File: src/rtl/vending_pkg.sv
// rtl/vending_pkg.sv - shared types and constants for the vending transaction path
package vending_pkg;

    localparam int CREDITO_W = 4;
    localparam logic [CREDITO_W-1:0] UNIDADE_25 = 4'd1;

    typedef enum logic [2:0] {
        IDLE,
        VERIFICA,
        LIBERA,
        TROCO,
        ZERA
    } estado_t;

    typedef enum logic [1:0] {
        ERR_NONE    = 2'd0,
        ERR_SALDO   = 2'd1,
        ERR_ESTOQUE = 2'd2
    } erro_t;

endpackage

File: src/rtl/controle_venda_gerador_troco.sv
// rtl/controle_venda_gerador_troco.sv - change coin pulse generator (coin down-counter plus gap counter)
module gerador_troco
    import vending_pkg::*;
#(
    parameter int CHANGE_GAP = 2
) (
    input  logic                 clk,
    input  logic                 reset,
    input  logic                 load,
    input  logic [CREDITO_W-1:0] count,
    output logic                 troco_moeda,
    output logic                 done
);

    localparam logic [7:0] GAP_LAST = 8'(CHANGE_GAP - 1);

    logic [CREDITO_W-1:0] restante;
    logic [7:0]           gap_cnt;

    // The first coin goes out on the same edge that loads the count,
    // so restante holds the coins still owed after the current pulse.
    always_ff @(posedge clk) begin
        if (reset) begin
            troco_moeda <= 1'b0;
            restante    <= '0;
            gap_cnt     <= '0;
        end else if (load) begin
            troco_moeda <= (count != '0);
            restante    <= (count != '0) ? count - UNIDADE_25 : '0;
            gap_cnt     <= '0;
        end else if (restante != '0) begin
            if (gap_cnt == GAP_LAST) begin
                troco_moeda <= 1'b1;
                restante    <= restante - UNIDADE_25;
                gap_cnt     <= '0;
            end else begin
                troco_moeda <= 1'b0;
                gap_cnt     <= gap_cnt + 8'd1;
            end
        end else begin
            troco_moeda <= 1'b0;
        end
    end

    assign done = troco_moeda && (restante == '0);

endmodule

File: src/rtl/controle_venda.sv
// rtl/controle_venda.sv - vending transaction controller: stock/price check, release, change, credit clear
module controle_venda
    import vending_pkg::*;
#(
    parameter logic [3:0] PRECO_0         = 4'd6,
    parameter logic [3:0] PRECO_1         = 4'd8,
    parameter logic [3:0] PRECO_2         = 4'd10,
    parameter logic [3:0] PRECO_3         = 4'd12,
    parameter int         DISPENSE_CYCLES = 4,
    parameter int         CHANGE_GAP      = 2
) (
    input  logic                 clk,
    input  logic                 reset,
    input  logic [CREDITO_W-1:0] credito,
    input  logic [1:0]           produto,
    input  logic                 confirmar,
    input  logic                 cancelar,
    input  logic [3:0]           estoque_vazio,
    output logic                 liberar_produto,
    output logic [1:0]           produto_liberado,
    output logic                 troco_moeda,
    output logic                 zerar_credito,
    output logic                 ocupado,
    output logic [1:0]           erro
);

    localparam logic [7:0] DISP_LAST = 8'(DISPENSE_CYCLES - 1);

    estado_t              estado;
    erro_t                erro_r;
    logic [CREDITO_W-1:0] credito_l;
    logic [CREDITO_W-1:0] troco_l;
    logic [1:0]           produto_l;
    logic [3:0]           estoque_l;
    logic [7:0]           disp_cnt;
    logic [CREDITO_W-1:0] preco;
    logic                 carga;
    logic [CREDITO_W-1:0] carga_valor;
    logic                 troco_done;

    always_comb begin
        case (produto_l)
            2'd0:    preco = PRECO_0;
            2'd1:    preco = PRECO_1;
            2'd2:    preco = PRECO_2;
            default: preco = PRECO_3;
        endcase
    end

    // Load the change generator on the edge that enters TROCO so the first coin
    // appears in the first TROCO cycle.
    always_comb begin
        carga       = 1'b0;
        carga_valor = troco_l;
        if (estado == IDLE && cancelar && credito != '0) begin
            carga       = 1'b1;
            carga_valor = credito;
        end else if (estado == LIBERA && disp_cnt == DISP_LAST && troco_l != '0) begin
            carga = 1'b1;
        end
    end

    gerador_troco #(
        .CHANGE_GAP(CHANGE_GAP)
    ) u_gerador_troco (
        .clk        (clk),
        .reset      (reset),
        .load       (carga),
        .count      (carga_valor),
        .troco_moeda(troco_moeda),
        .done       (troco_done)
    );

    always_ff @(posedge clk) begin
        if (reset) begin
            estado           <= IDLE;
            erro_r           <= ERR_NONE;
            credito_l        <= '0;
            troco_l          <= '0;
            produto_l        <= '0;
            estoque_l        <= '0;
            disp_cnt         <= '0;
            liberar_produto  <= 1'b0;
            produto_liberado <= '0;
            zerar_credito    <= 1'b0;
            ocupado          <= 1'b0;
        end else begin
            case (estado)
                IDLE: begin
                    if (cancelar) begin
                        erro_r <= ERR_NONE;
                        if (credito != '0) begin
                            troco_l <= credito;
                            estado  <= TROCO;
                            ocupado <= 1'b1;
                        end
                    end else if (confirmar) begin
                        credito_l <= credito;
                        produto_l <= produto;
                        estoque_l <= estoque_vazio;
                        erro_r    <= ERR_NONE;
                        estado    <= VERIFICA;
                        ocupado   <= 1'b1;
                    end
                end
                VERIFICA: begin
                    if (estoque_l[produto_l]) begin
                        erro_r  <= ERR_ESTOQUE;
                        estado  <= IDLE;
                        ocupado <= 1'b0;
                    end else if (credito_l < preco) begin
                        erro_r  <= ERR_SALDO;
                        estado  <= IDLE;
                        ocupado <= 1'b0;
                    end else begin
                        troco_l          <= credito_l - preco;
                        disp_cnt         <= '0;
                        liberar_produto  <= 1'b1;
                        produto_liberado <= produto_l;
                        estado           <= LIBERA;
                    end
                end
                LIBERA: begin
                    if (disp_cnt == DISP_LAST) begin
                        liberar_produto  <= 1'b0;
                        produto_liberado <= '0;
                        if (troco_l != '0) begin
                            estado <= TROCO;
                        end else begin
                            estado        <= ZERA;
                            zerar_credito <= 1'b1;
                        end
                    end else begin
                        disp_cnt <= disp_cnt + 8'd1;
                    end
                end
                TROCO: begin
                    if (troco_done) begin
                        estado        <= ZERA;
                        zerar_credito <= 1'b1;
                    end
                end
                ZERA: begin
                    zerar_credito <= 1'b0;
                    troco_l       <= '0;
                    ocupado       <= 1'b0;
                    estado        <= IDLE;
                end
                default: begin
                    estado  <= IDLE;
                    ocupado <= 1'b0;
                end
            endcase
        end
    end

    assign erro = erro_r;

endmodule

File: config.mk
export PLATFORM = ihp-sg13g2
export DESIGN_NAME = controle_venda
export DESIGN_NICKNAME = d
export VERILOG_FILES = /design/src/rtl/vending_pkg.sv /design/src/rtl/controle_venda_gerador_troco.sv /design/src/rtl/controle_venda.sv
export SDC_FILE = /design/constraint.sdc
export NUM_CORES = 1
export LEC_CHECK = 0
export BUFFER_PORTS_ARGS = -buffer_cell sg13g2_buf_2
export CORE_AREA = 24 24 137 129
export CTS_BUF_LIST = sg13g2_buf_4 sg13g2_buf_8
export CTS_CLUSTER_SIZE = 7
export DETAILED_ROUTE_END_ITERATION = 7
export DIE_AREA = 0 0 161 153
export GPL_ROUTABILITY_DRIVEN = 1
export GPL_TIMING_DRIVEN = 0
export PLACE_DENSITY_LB_ADDON = 0.25
export SETUP_SLACK_MARGIN = 0.5
export SLEW_MARGIN = 0
export SYNTH_ARGS = -nofsm -noshare
export SYNTH_HDL_FRONTEND = slang
export SYNTH_SLANG_ARGS = --single-unit
File: constraint.sdc
create_clock -name clk -period 1.02 [get_ports clk]
set_input_delay 0.102 -clock clk [delete_from_list [all_inputs] [get_ports clk]]
set_output_delay 0.102 -clock clk [all_outputs]
set_load 0.01 [all_outputs]
# --- Word-level counts from Yosys, hierarchy flattened ---
# Cells that the tools add are included.
totals:
  ff_bits: 45
  inputBits: 14
  out_inout_bits: 8
  elab_cells: 126
op_classes:
  add_sub_neg: 5
  order_cmp: 2
  eq_ne: 19
  mux: 55
  n_bitwise: 2
  n_reduce_logical: 29
op_table:
  columns: ["op", "count"]
  rows:
  - ["$mux 4", 9]
  - ["$mux 8", 4]
  - ["$pmux 4 s3", 2]
  - ["$reduce_and 4->1", 5]
  - ["$mux 2", 9]
  - ["$mux 3", 6]
  - ["$mux 1", 17]
  - ["$add 8x1->8 const B", 2]
  - ["$pmux 8 s2", 1]
  - ["$reduce_bool 4->1", 4]
  - ["$ne 2x2->1 const B", 6]
  - ["$pmux 3 s4", 1]
  - ["$eq 8x1->1 const B", 1]
  - ["$eq 8x2->1 const B", 1]
  - ["$pmux 2 s2", 2]
  - ["$reduce_bool 2->1", 4]
  - ["$sub 4x1->4 const B", 2]
  - ["$eq 3x2->1 const B", 2]
  - ["$ne 3x3->1 const B", 2]
  - ["$pmux 1 s3", 2]
  - ["$reduce_and 3->1", 2]
  - ["$reduce_bool 3->1", 2]
  - ["$logic_and 1x1->1", 5]
  - ["$reduce_and 5->1", 1]
  - ["other kinds (17)", 20]

# --- Logic depth before layout (Yosys ltp) ---
# Gate-level depths: netlist (run 1).
logic_depth:
  ltp_word: 7
  ltp_mapped: 7
  depth_no_buf: 5

# --- Hierarchy ---
# Synthesis (run 1) repeated with hierarchy kept, for this count alone.
unflattened:
  hier_cells: 296
  hier_area_um2: 4620.9
by_module_without_submodules:
  columns: ["mod", "n_inst", "cells_each", "area_each_um2", "seq_area_each_um2"]
  rows:
  - ["controle_venda", 1, 218, 3358.0, 1567.6]
  - ["gerador_troco", 1, 78, 1262.8, 636.9]

# --- Least setup slack after synthesis (run 1) ---
# No wires, ideal clock.
synth_timing:
  path_kind: "flip-flop to flip-flop"
  from: "register produto_l[0]"
  to: "register ocupado"
  setup_ns: 0.138
  arrival_time_ns: 0.987
  required_ns: 0.882
  setup_slack_ns: -0.106
  path_stages_with_launch: 7
  n_path_buf: 2
  period_less_slack_ns: 1.126
  path_cell_list: "dfrbpq_1 > buf_8 > mux4_1 > nor3_2 > nand3_1 > buf_4 > a221oi_1"
synth_via:
  elab_chain_cells: 5
  word_cells_on_any_way: 11
  cone_classes: "1 x order compare; 3 x eq/ne; 5 x mux; 2 x reduce/logical"
synth_lines:
  columns: ["element", "line_no", "rtl"]
  rows:
  - ["start, declared", "controle_venda.sv:33", "logic [1:0] produto_l;"]
  - ["start signal, assigned", "controle_venda.sv:99", "produto_l <= produto;"]
  - ["$eq 2x2->1 (tied with other cells)", "controle_venda.sv:42", "case (produto_l)"]
  - ["$pmux 4 s3", "controle_venda.sv:42", null]
  - ["$lt 4x4->1", "controle_venda.sv:111", "end else if (credito_l < preco) begin"]
  - ["$ne 3x3->1 (no line)", null, null]
  - ["$reduce_and 4->1 (no line)", null, null]
  - ["end signal, assigned", "controle_venda.sv:103", "ocupado <= 1'b1;"]
  - ["end signal, assigned", "controle_venda.sv:110", "ocupado <= 1'b0;"]
  - ["end signal, assigned", "controle_venda.sv:114", "ocupado <= 1'b0;"]
  - ["end, declared", "controle_venda.sv:23", "output logic ocupado,"]
# Parallel ways exist; a longest one is shown, timed or not. The select of a mux whose other input is x is not followed.
# A chain may end at the register's enable or synchronous reset.

# --- Worst setup path in the final report (run 1) ---
layout_timing:
  from: "register produto_l[0]"
  to: "register disp_cnt[7]"
layout_via:
  elab_chain_cells: 5
  word_cells_on_any_way: 10
  cone_classes: "1 x order compare; 4 x eq/ne; 3 x mux; 2 x reduce/logical"
layout_lines:
  columns: ["element", "line_no", "rtl"]
  rows:
  - ["$eq 2x2->1 (tied with other cells)", "controle_venda.sv:42", null]
  - ["$pmux 4 s3", "controle_venda.sv:42", null]
  - ["$lt 4x4->1", "controle_venda.sv:111", null]
  - ["$ne 2x2->1 (no line)", null, null]
  - ["$reduce_and 4->1 (no line) (*)", null, null]
  - ["end signal, assigned", "controle_venda.sv:134", "disp_cnt <= disp_cnt + 8'd1;"]
  - ["end, declared", "controle_venda.sv:35", "logic [7:0] disp_cnt;"]
# Every way passes the cells marked *; elsewhere a longest branch is shown, timed or not. The select of a mux whose other input is x is not followed.

==> run metrics, run 1 <==
status=complete, but fails checks; failing checks=setup timing; Metal3 WL=3.76 mm; worst slack, placed=-461 ps; sequential area share after synthesis=0.471; vias in the first global route=2465; Logic pwr share=0.210; grt ovf=0; I/O pin total=22; hold_sp=estoque_vazio[3]; maximum VDD drop=0.00882 V; max-fanout violation count=0; NetSw=930 µW; DR top layer=Metal4; max_cap viols=0; router iterations before antenna repair=4; Critical Path Fanout Max=5; first-pass GRT wire length=15.5 mm; 1st-iter DRT viols=190; largest area contributor in the netlist=dfrbpq_1; Final Cycle Share=1.25; Pleak=354 nW; TNS Setup=-5620 ps; Final setup viols=36; Cells after Synth=288; via count=2421; Clk Latency, worst-skew pair=240 ps; routed wire length=9.56 mm; IO buf count=20; GRT Resource Usage Total=0.0542; share of cells above drive strength 1=0.296; Die Area=24600 µm²; antenna viol nets, final=0; RSZ-0062 raised after global routing=true; post-route cell area=6400 µm²; placed cell area=5360 µm²; placer's final routability congestion estimate=0.482; P per Cell Area=674 nW/µm²; Reg-to-Reg Start=produto_l[0]; clock tree from TritonCTS=done; core footprint=11500 µm²; commonest non-fill, non-tap cells in the layout=buf_1 (45), tiehi (45), dfrbpq_1 (31), buf_2 (28), inv_1 (21); mean cell area of the mapped netlist=16.2 µm²; switching part of the total=0.216; CTS root buf=buf_4; initial antenna violation count=0; synth top area cells=dfrbpq_1 (47%), a21oi_1 (5.8%), nand2_1 (5.6%); clk buf depth=2; Synth warnings=1; Core Rows=27; path type of the worst setup path=flop to flop; largest net degree at the start of global routing=9; Post-DP HPWL=6.60 mm; FMAX=781 MHz; DR WL Metal4=310 µm; Critical Path RT=1140 ps; routed wire length per instance=22.1 µm; Crit path largest cell delay=250 ps; crit path launch type=flop; total CTS buffers=9; P&R area growth vs syn=36.9%; die height=153 µm; cts hold-fix bufs=0; Post-Syn Area=4680 µm²; fin. max-slew vios=0; Clock transition at path regs=50 ps; final core utilization=0.556; Seq cells post-synth=45; register share of total power=0.614; Tightest Pin Transition=304 ps; post-route clock skew=7.11 ps; Worst setup EP type=flop; antenna cells=0; Hold Violations, Final=0; Vias/cell=5.60; Yosys cell types=36; fin crit period=1280 ps; crit-path cells=buf_8, mux4_1, nor3_2, nand3_1, buf_4, buf_8, buf_1, nand3_1, a21oi_1; max_slew headroom=0.879; H-tree depth=3; Metal2 Routed Length=5.49 mm; Final nets=441; PnR worst setup slack=-260 ps; P_int=3.38 mW; DRC=0; Clock power frac=0.177; Die W=161 µm; Well Taps=0; Worst Setup SP=produto_l[0]; clk sink count=45; area share of the largest cell type after synthesis=0.471; starting density of the core=0.406; Hold Path Class=input pin to flop; Max stage delay cell, worst path=mux4_1; crit path DAT=1400 ps
-- metal layers --
metal | up-vias | global-route usage
Metal1 | 1295 | -
Metal2 | 1074 | 0.146
Metal3 | 52 | 0.0783
Metal4 | 0 | 0
Metal5 | - | 0
-- logic make-up after synthesis --
group                     after synthesis  synth area share
and+or+nand+nor                       133             0.263
AOI/OAI and AO/OA                      58             0.129
DFF                                    45             0.471
buffers and inverters                  26            0.0470
xor gates and xnor gates               18            0.0559
muxes                                   7            0.0314
other                                   1           0.00155
-- Yosys cell counts (all sizes together) --
| cell type | count |
|---|---|
| nand3b | 2 |
| buf | 11 |
| tiehi | 1 |
| and4 | 2 |
| mux2 | 6 |
| dfrbpq | 45 |
| nor4 | 5 |
| a221oi | 12 |
| a22oi | 3 |
| or3 | 5 |
| inv | 15 |
| nor2b | 7 |
| o21ai | 11 |
| xnor2 | 13 |
| nand4 | 5 |
| nand2 | 37 |
| or4 | 4 |
| a21o | 2 |
| mux4 | 1 |
| nor3 | 10 |
| nand3 | 17 |
| nand2b | 8 |
| or2 | 4 |
| nor2 | 18 |
| xor2 | 5 |
| and3 | 3 |
| a21oi | 30 |
| and2 | 6 |
-- state kept, by name, summed over array words and instances, names as in the netlist --
| signal | flops |
|---|---|
| credito_l | 4 |
| disp_cnt | 8 |
| erro | 2 |
| estado | 3 |
| estoque_l | 4 |
| liberar_produto | 1 |
| ocupado | 1 |
| produto_l | 2 |
| produto_liberado | 2 |
| troco_l | 4 |
| u_gerador_troco.gap_cnt | 8 |
| u_gerador_troco.restante | 4 |
| u_gerador_troco.troco_moeda | 1 |
| zerar_credito | 1 |
-- what timing repair did --
action,4_1_cts,5_1_grt
endpoints found under the setup margin,53,53
pin swaps,27,20
hold endpoints to repair,0,0
cloned,0,0
gates resized for setup,50,32
setup buffers,41,12
-- worst paths after layout --
kind / slack [ps] / depth (start not counted) / endpoint
worst max-delay path: -260 / 9 / disp_cnt[7]
worst min-delay path: 30 / 3 / estoque_l[3]
worst max register to register: -260 / 9 / disp_cnt[7]
worst min register to register: 310 / 2 / credito_l[0]
-- stage by stage --
step	std cells	power, mW	hold slack [ps]
after floorplan	332	3.14	205
after global placement	352	3.28	275
after detailed placement	363	3.31	279
after CTS	420	4.25	17.2
after global routing	432	4.53	0.708
final	432	4.31	27.9
-- power by group through the flow --
stage	sequential [mW]	combinational (mW)	clock, mW
after CTS	2.64	0.817	0.790
after floorplan	2.66	0.479	0
after detailed placement	2.67	0.642	0
after global routing	2.66	0.992	0.879
after global placement	2.67	0.617	0
final	2.65	0.904	0.761
-- worst max-delay path, delay by kind of cell, from the launching register on --
| family | cells | cell delay (ps) |
|---|---|---|
| mux | 1 | 250 |
| simple gates | 3 | 300 |
| flops | 1 | 200 |
| buf+inv | 4 | 340 |
| compound gates | 1 | 70 |
-- layout make-up --
type                            count  area (µm²)
Buffer                             11         154
Clock buffer                        9         131
Clock inverter                      7        38.1
Fill cell                         652        5110
Inverter                           15        83.5
Multi-Input combinational cell    216        2470
Sequential cell                    45        2230
Tie cell                           45         327
Timing Repair Buffer               84         962
Note: power is estimated with default switching activity, not from simulation.
==> run 2, diff against run 1 <==
--- a/config.mk
+++ b/config.mk
@@ -7,13 +7,12 @@
 export LEC_CHECK = 0
 export BUFFER_PORTS_ARGS = -buffer_cell sg13g2_buf_2
 export CORE_AREA = 24 24 137 129
-export CTS_BUF_LIST = sg13g2_buf_4 sg13g2_buf_8
 export CTS_CLUSTER_SIZE = 7
 export DETAILED_ROUTE_END_ITERATION = 7
 export DIE_AREA = 0 0 161 153
 export GPL_ROUTABILITY_DRIVEN = 1
 export GPL_TIMING_DRIVEN = 0
-export PLACE_DENSITY_LB_ADDON = 0.25
+export PLACE_DENSITY = 0.72
 export SETUP_SLACK_MARGIN = 0.5
 export SLEW_MARGIN = 0
 export SYNTH_ARGS = -nofsm -noshare
==> run 2 against run 1 <==
Effect of this change:
- the run still ends with setup timing unresolved
- flip-flop and latch count unchanged
- critical endpoint is now troco_l[0]
- combinational power grew 5.0%
- fmax is 3.7% lower
- critical path depth is 1 higher
- power rose by 2.0%
- worst hold slack is essentially flat
- register-to-register slack worse by 50 ps
==> run metrics, run 2 (synthesis results as in run 1) <==
max_cap viols=0 (unchanged); fin crit period=1330 ps (+48.7 ps); first-pass GRT wire length=15.3 mm (-1.3%); GR Util Metal4=0.00109 (+0.00109); Critical Path Fanout Max=5 (unchanged); Post-DP HPWL=6.55 mm (-0.69%); Metal2 usage=0.135 (-0.0111); register share of total power=0.603 (-0.011); NetSw=955 µW (+2.7%); Worst setup EP type=flop; starting density of the core=0.406 (unchanged); Vias/cell=5.64 (+0.72%); routed wire length=9.63 mm (+0.73%); Hold Path Class=input pin to flop; crit path launch type=flop; core footprint=11500 µm² (unchanged); path type of the worst setup path=flop to flop; total CTS buffers=9 (unchanged); register area=2240 µm² (+0.24%); router iterations before antenna repair=4 (unchanged); Clock transition at path regs=50 ps (about the same); Critical Path RT=1120 ps (-20 ps); Pleak=351 nW (-1.0%); fillcell total=634 (-2.8%); post-route clock skew=8.54 ps (+1.44 ps); Die Area=24600 µm² (unchanged); share of cells above drive strength 1=0.310 (+0.0135); Tot Pwr=4.40 mW (+2.0%); IO buf count=20 (unchanged); worst slack, placed=-425 ps (+35.6 ps); Final setup viols=35 (-2.8%); Multi-input gate area=2490 µm² (+0.73%); busiest layer in global routing=Metal2; I/O pin total=22 (unchanged); Clock power frac=0.181 (+0.004); crit path DAT=1430 ps (+30 ps); GRT Resource Usage Total=0.0537 (-0.000519); antenna cells=0 (unchanged); status=complete, but fails checks; P_int=3.44 mW (+1.8%); H-tree depth=3 (unchanged); DRC=0 (unchanged); Clk Latency, worst-skew pair=240 ps (about the same); max-fanout violation count=0 (unchanged); commonest non-fill, non-tap cells in the layout=buf_1 (56), tiehi (45), dfrbpq_1 (28), buf_2 (24), nand2_2 (21); switching part of the total=0.217 (+0.00151); Final nets=449 (+1.8%); maximum VDD drop=0.0163 V (+85%); Regs by FF count=disp_cnt: 8 flops, u_gerador_troco.gap_cnt: 8 flops; CTS root buf=buf_4; grt ovf=0 (unchanged); post-route cell area=6530 µm² (+2.0%); P&R area growth vs syn=39.7%; fin. max-slew vios=0 (unchanged); max_slew headroom=0.890 (+0.0111); antenna viol nets, final=0 (unchanged); clk buf depth=2 (unchanged); RSZ-0062 raised after global routing=true; commonest non-fill, non-tap cell in the layout=buf_1; Hold Violations, Final=0 (unchanged); Core Rows=27 (unchanged); PnR worst setup slack=-308 ps (-48.7 ps); clk sink count=45 (unchanged); P per Cell Area=673 nW/µm² (about the same); Well Taps=0 (unchanged); clock tree from TritonCTS=done; placer's final routability congestion estimate=0.471 (-2.4%); Logic pwr share=0.216 (+0.006); die height=153 µm (unchanged); Tightest Pin Transition=276 ps (-27.8 ps); routed wire length per instance=21.9 µm (-0.87%); initial antenna violation count=0 (unchanged); Final Cycle Share=1.30 (+0.0478); FMAX=753 MHz (-3.7%); via count=2478 (+2.4%); 1st-iter DRT viols=142 (-25%); cts hold-fix bufs=0 (unchanged); failing checks=setup timing; vias in the first global route=2496 (+1.3%); Metal3 Usage GRT=0.0843 (+0.00593); Die W=161 µm (unchanged); largest net degree at the start of global routing=9 (unchanged); placed cell area=5360 µm² (unchanged)
-- run 2: final cells by class --
class                           count  share of cell area
Buffer                             11              0.0236
Clock inverter                      3             0.00250
Inverter                           15              0.0128
Timing Repair Buffer               92               0.164
Clock buffer                       12              0.0233
Sequential cell                    45               0.342
Tie cell                           45              0.0500
Multi-Input combinational cell    216               0.382
-- run 2: metrics by stage --
stage / utilization / std cells / hold WS (ps) / TNS [ps]
6_report: 0.567 / 439 / 28.4 / -6180
5_1_grt: 0.567 / 439 / 1.28 / -9720
4_1_cts: 0.538 / 425 / 13.0 / -5260
3_5_place_dp: 0.466 / 363 / 280 / -9540
3_3_place_gp: 0.459 / 352 / 275 / -4490
2_1_floorplan: - / 332 / 205 / -666
-- run 2: path summary, 6_finish.rpt --
| path | from | endpoint | slack (ps) | cells after the start |
|---|---|---|---|---|
| max | estado[0] | troco_l[0] | -310 | 10 |
| min | produto[0] | produto_l[0] | 30 | 3 |
| max reg2reg | estado[0] | troco_l[0] | -310 | 10 |
| min reg2reg | credito_l[0] | credito_l[0] | 320 | 2 |
-- run 2: power groups by stage --
stage | Clock, mW | Combinational (mW) | Sequential [mW]
after floorplan | 0 | 0.479 | 2.66
after global placement | 0 | 0.614 | 2.67
after detailed placement | 0 | 0.642 | 2.67
after CTS | 0.816 | 0.824 | 2.64
after global routing | 0.896 | 1.04 | 2.66
final | 0.795 | 0.949 | 2.65
-- run 2: worst max-delay path, stage by stage (launching register included) --
cell and delay, ps:
dfrbpq_2 200, buf_8 70, buf_16 60, buf_1 70, nand2b_2 60, or3_1 150, a221oi_1 190, buf_1 120
buf_1 60, or2_1 110, a221oi_1 80
-- run 2: what timing repair did --
item / 4_1_cts / 5_1_grt
gates resized for setup: 50 / 42
setup endpoints to repair: 53 / 53
setup buffers: 47 / 14
pin swaps: 24 / 20
-- run 2: per-layer routing --
layer | up-vias | share of wire | routed length (µm)
Metal4 | 6 | 0.034 | 325
Metal3 | 57 | 0.41 | 3970
Metal2 | 1110 | 0.55 | 5300
Metal5 | - | 0.0032 | 31
Metal1 | 1305 | - | -
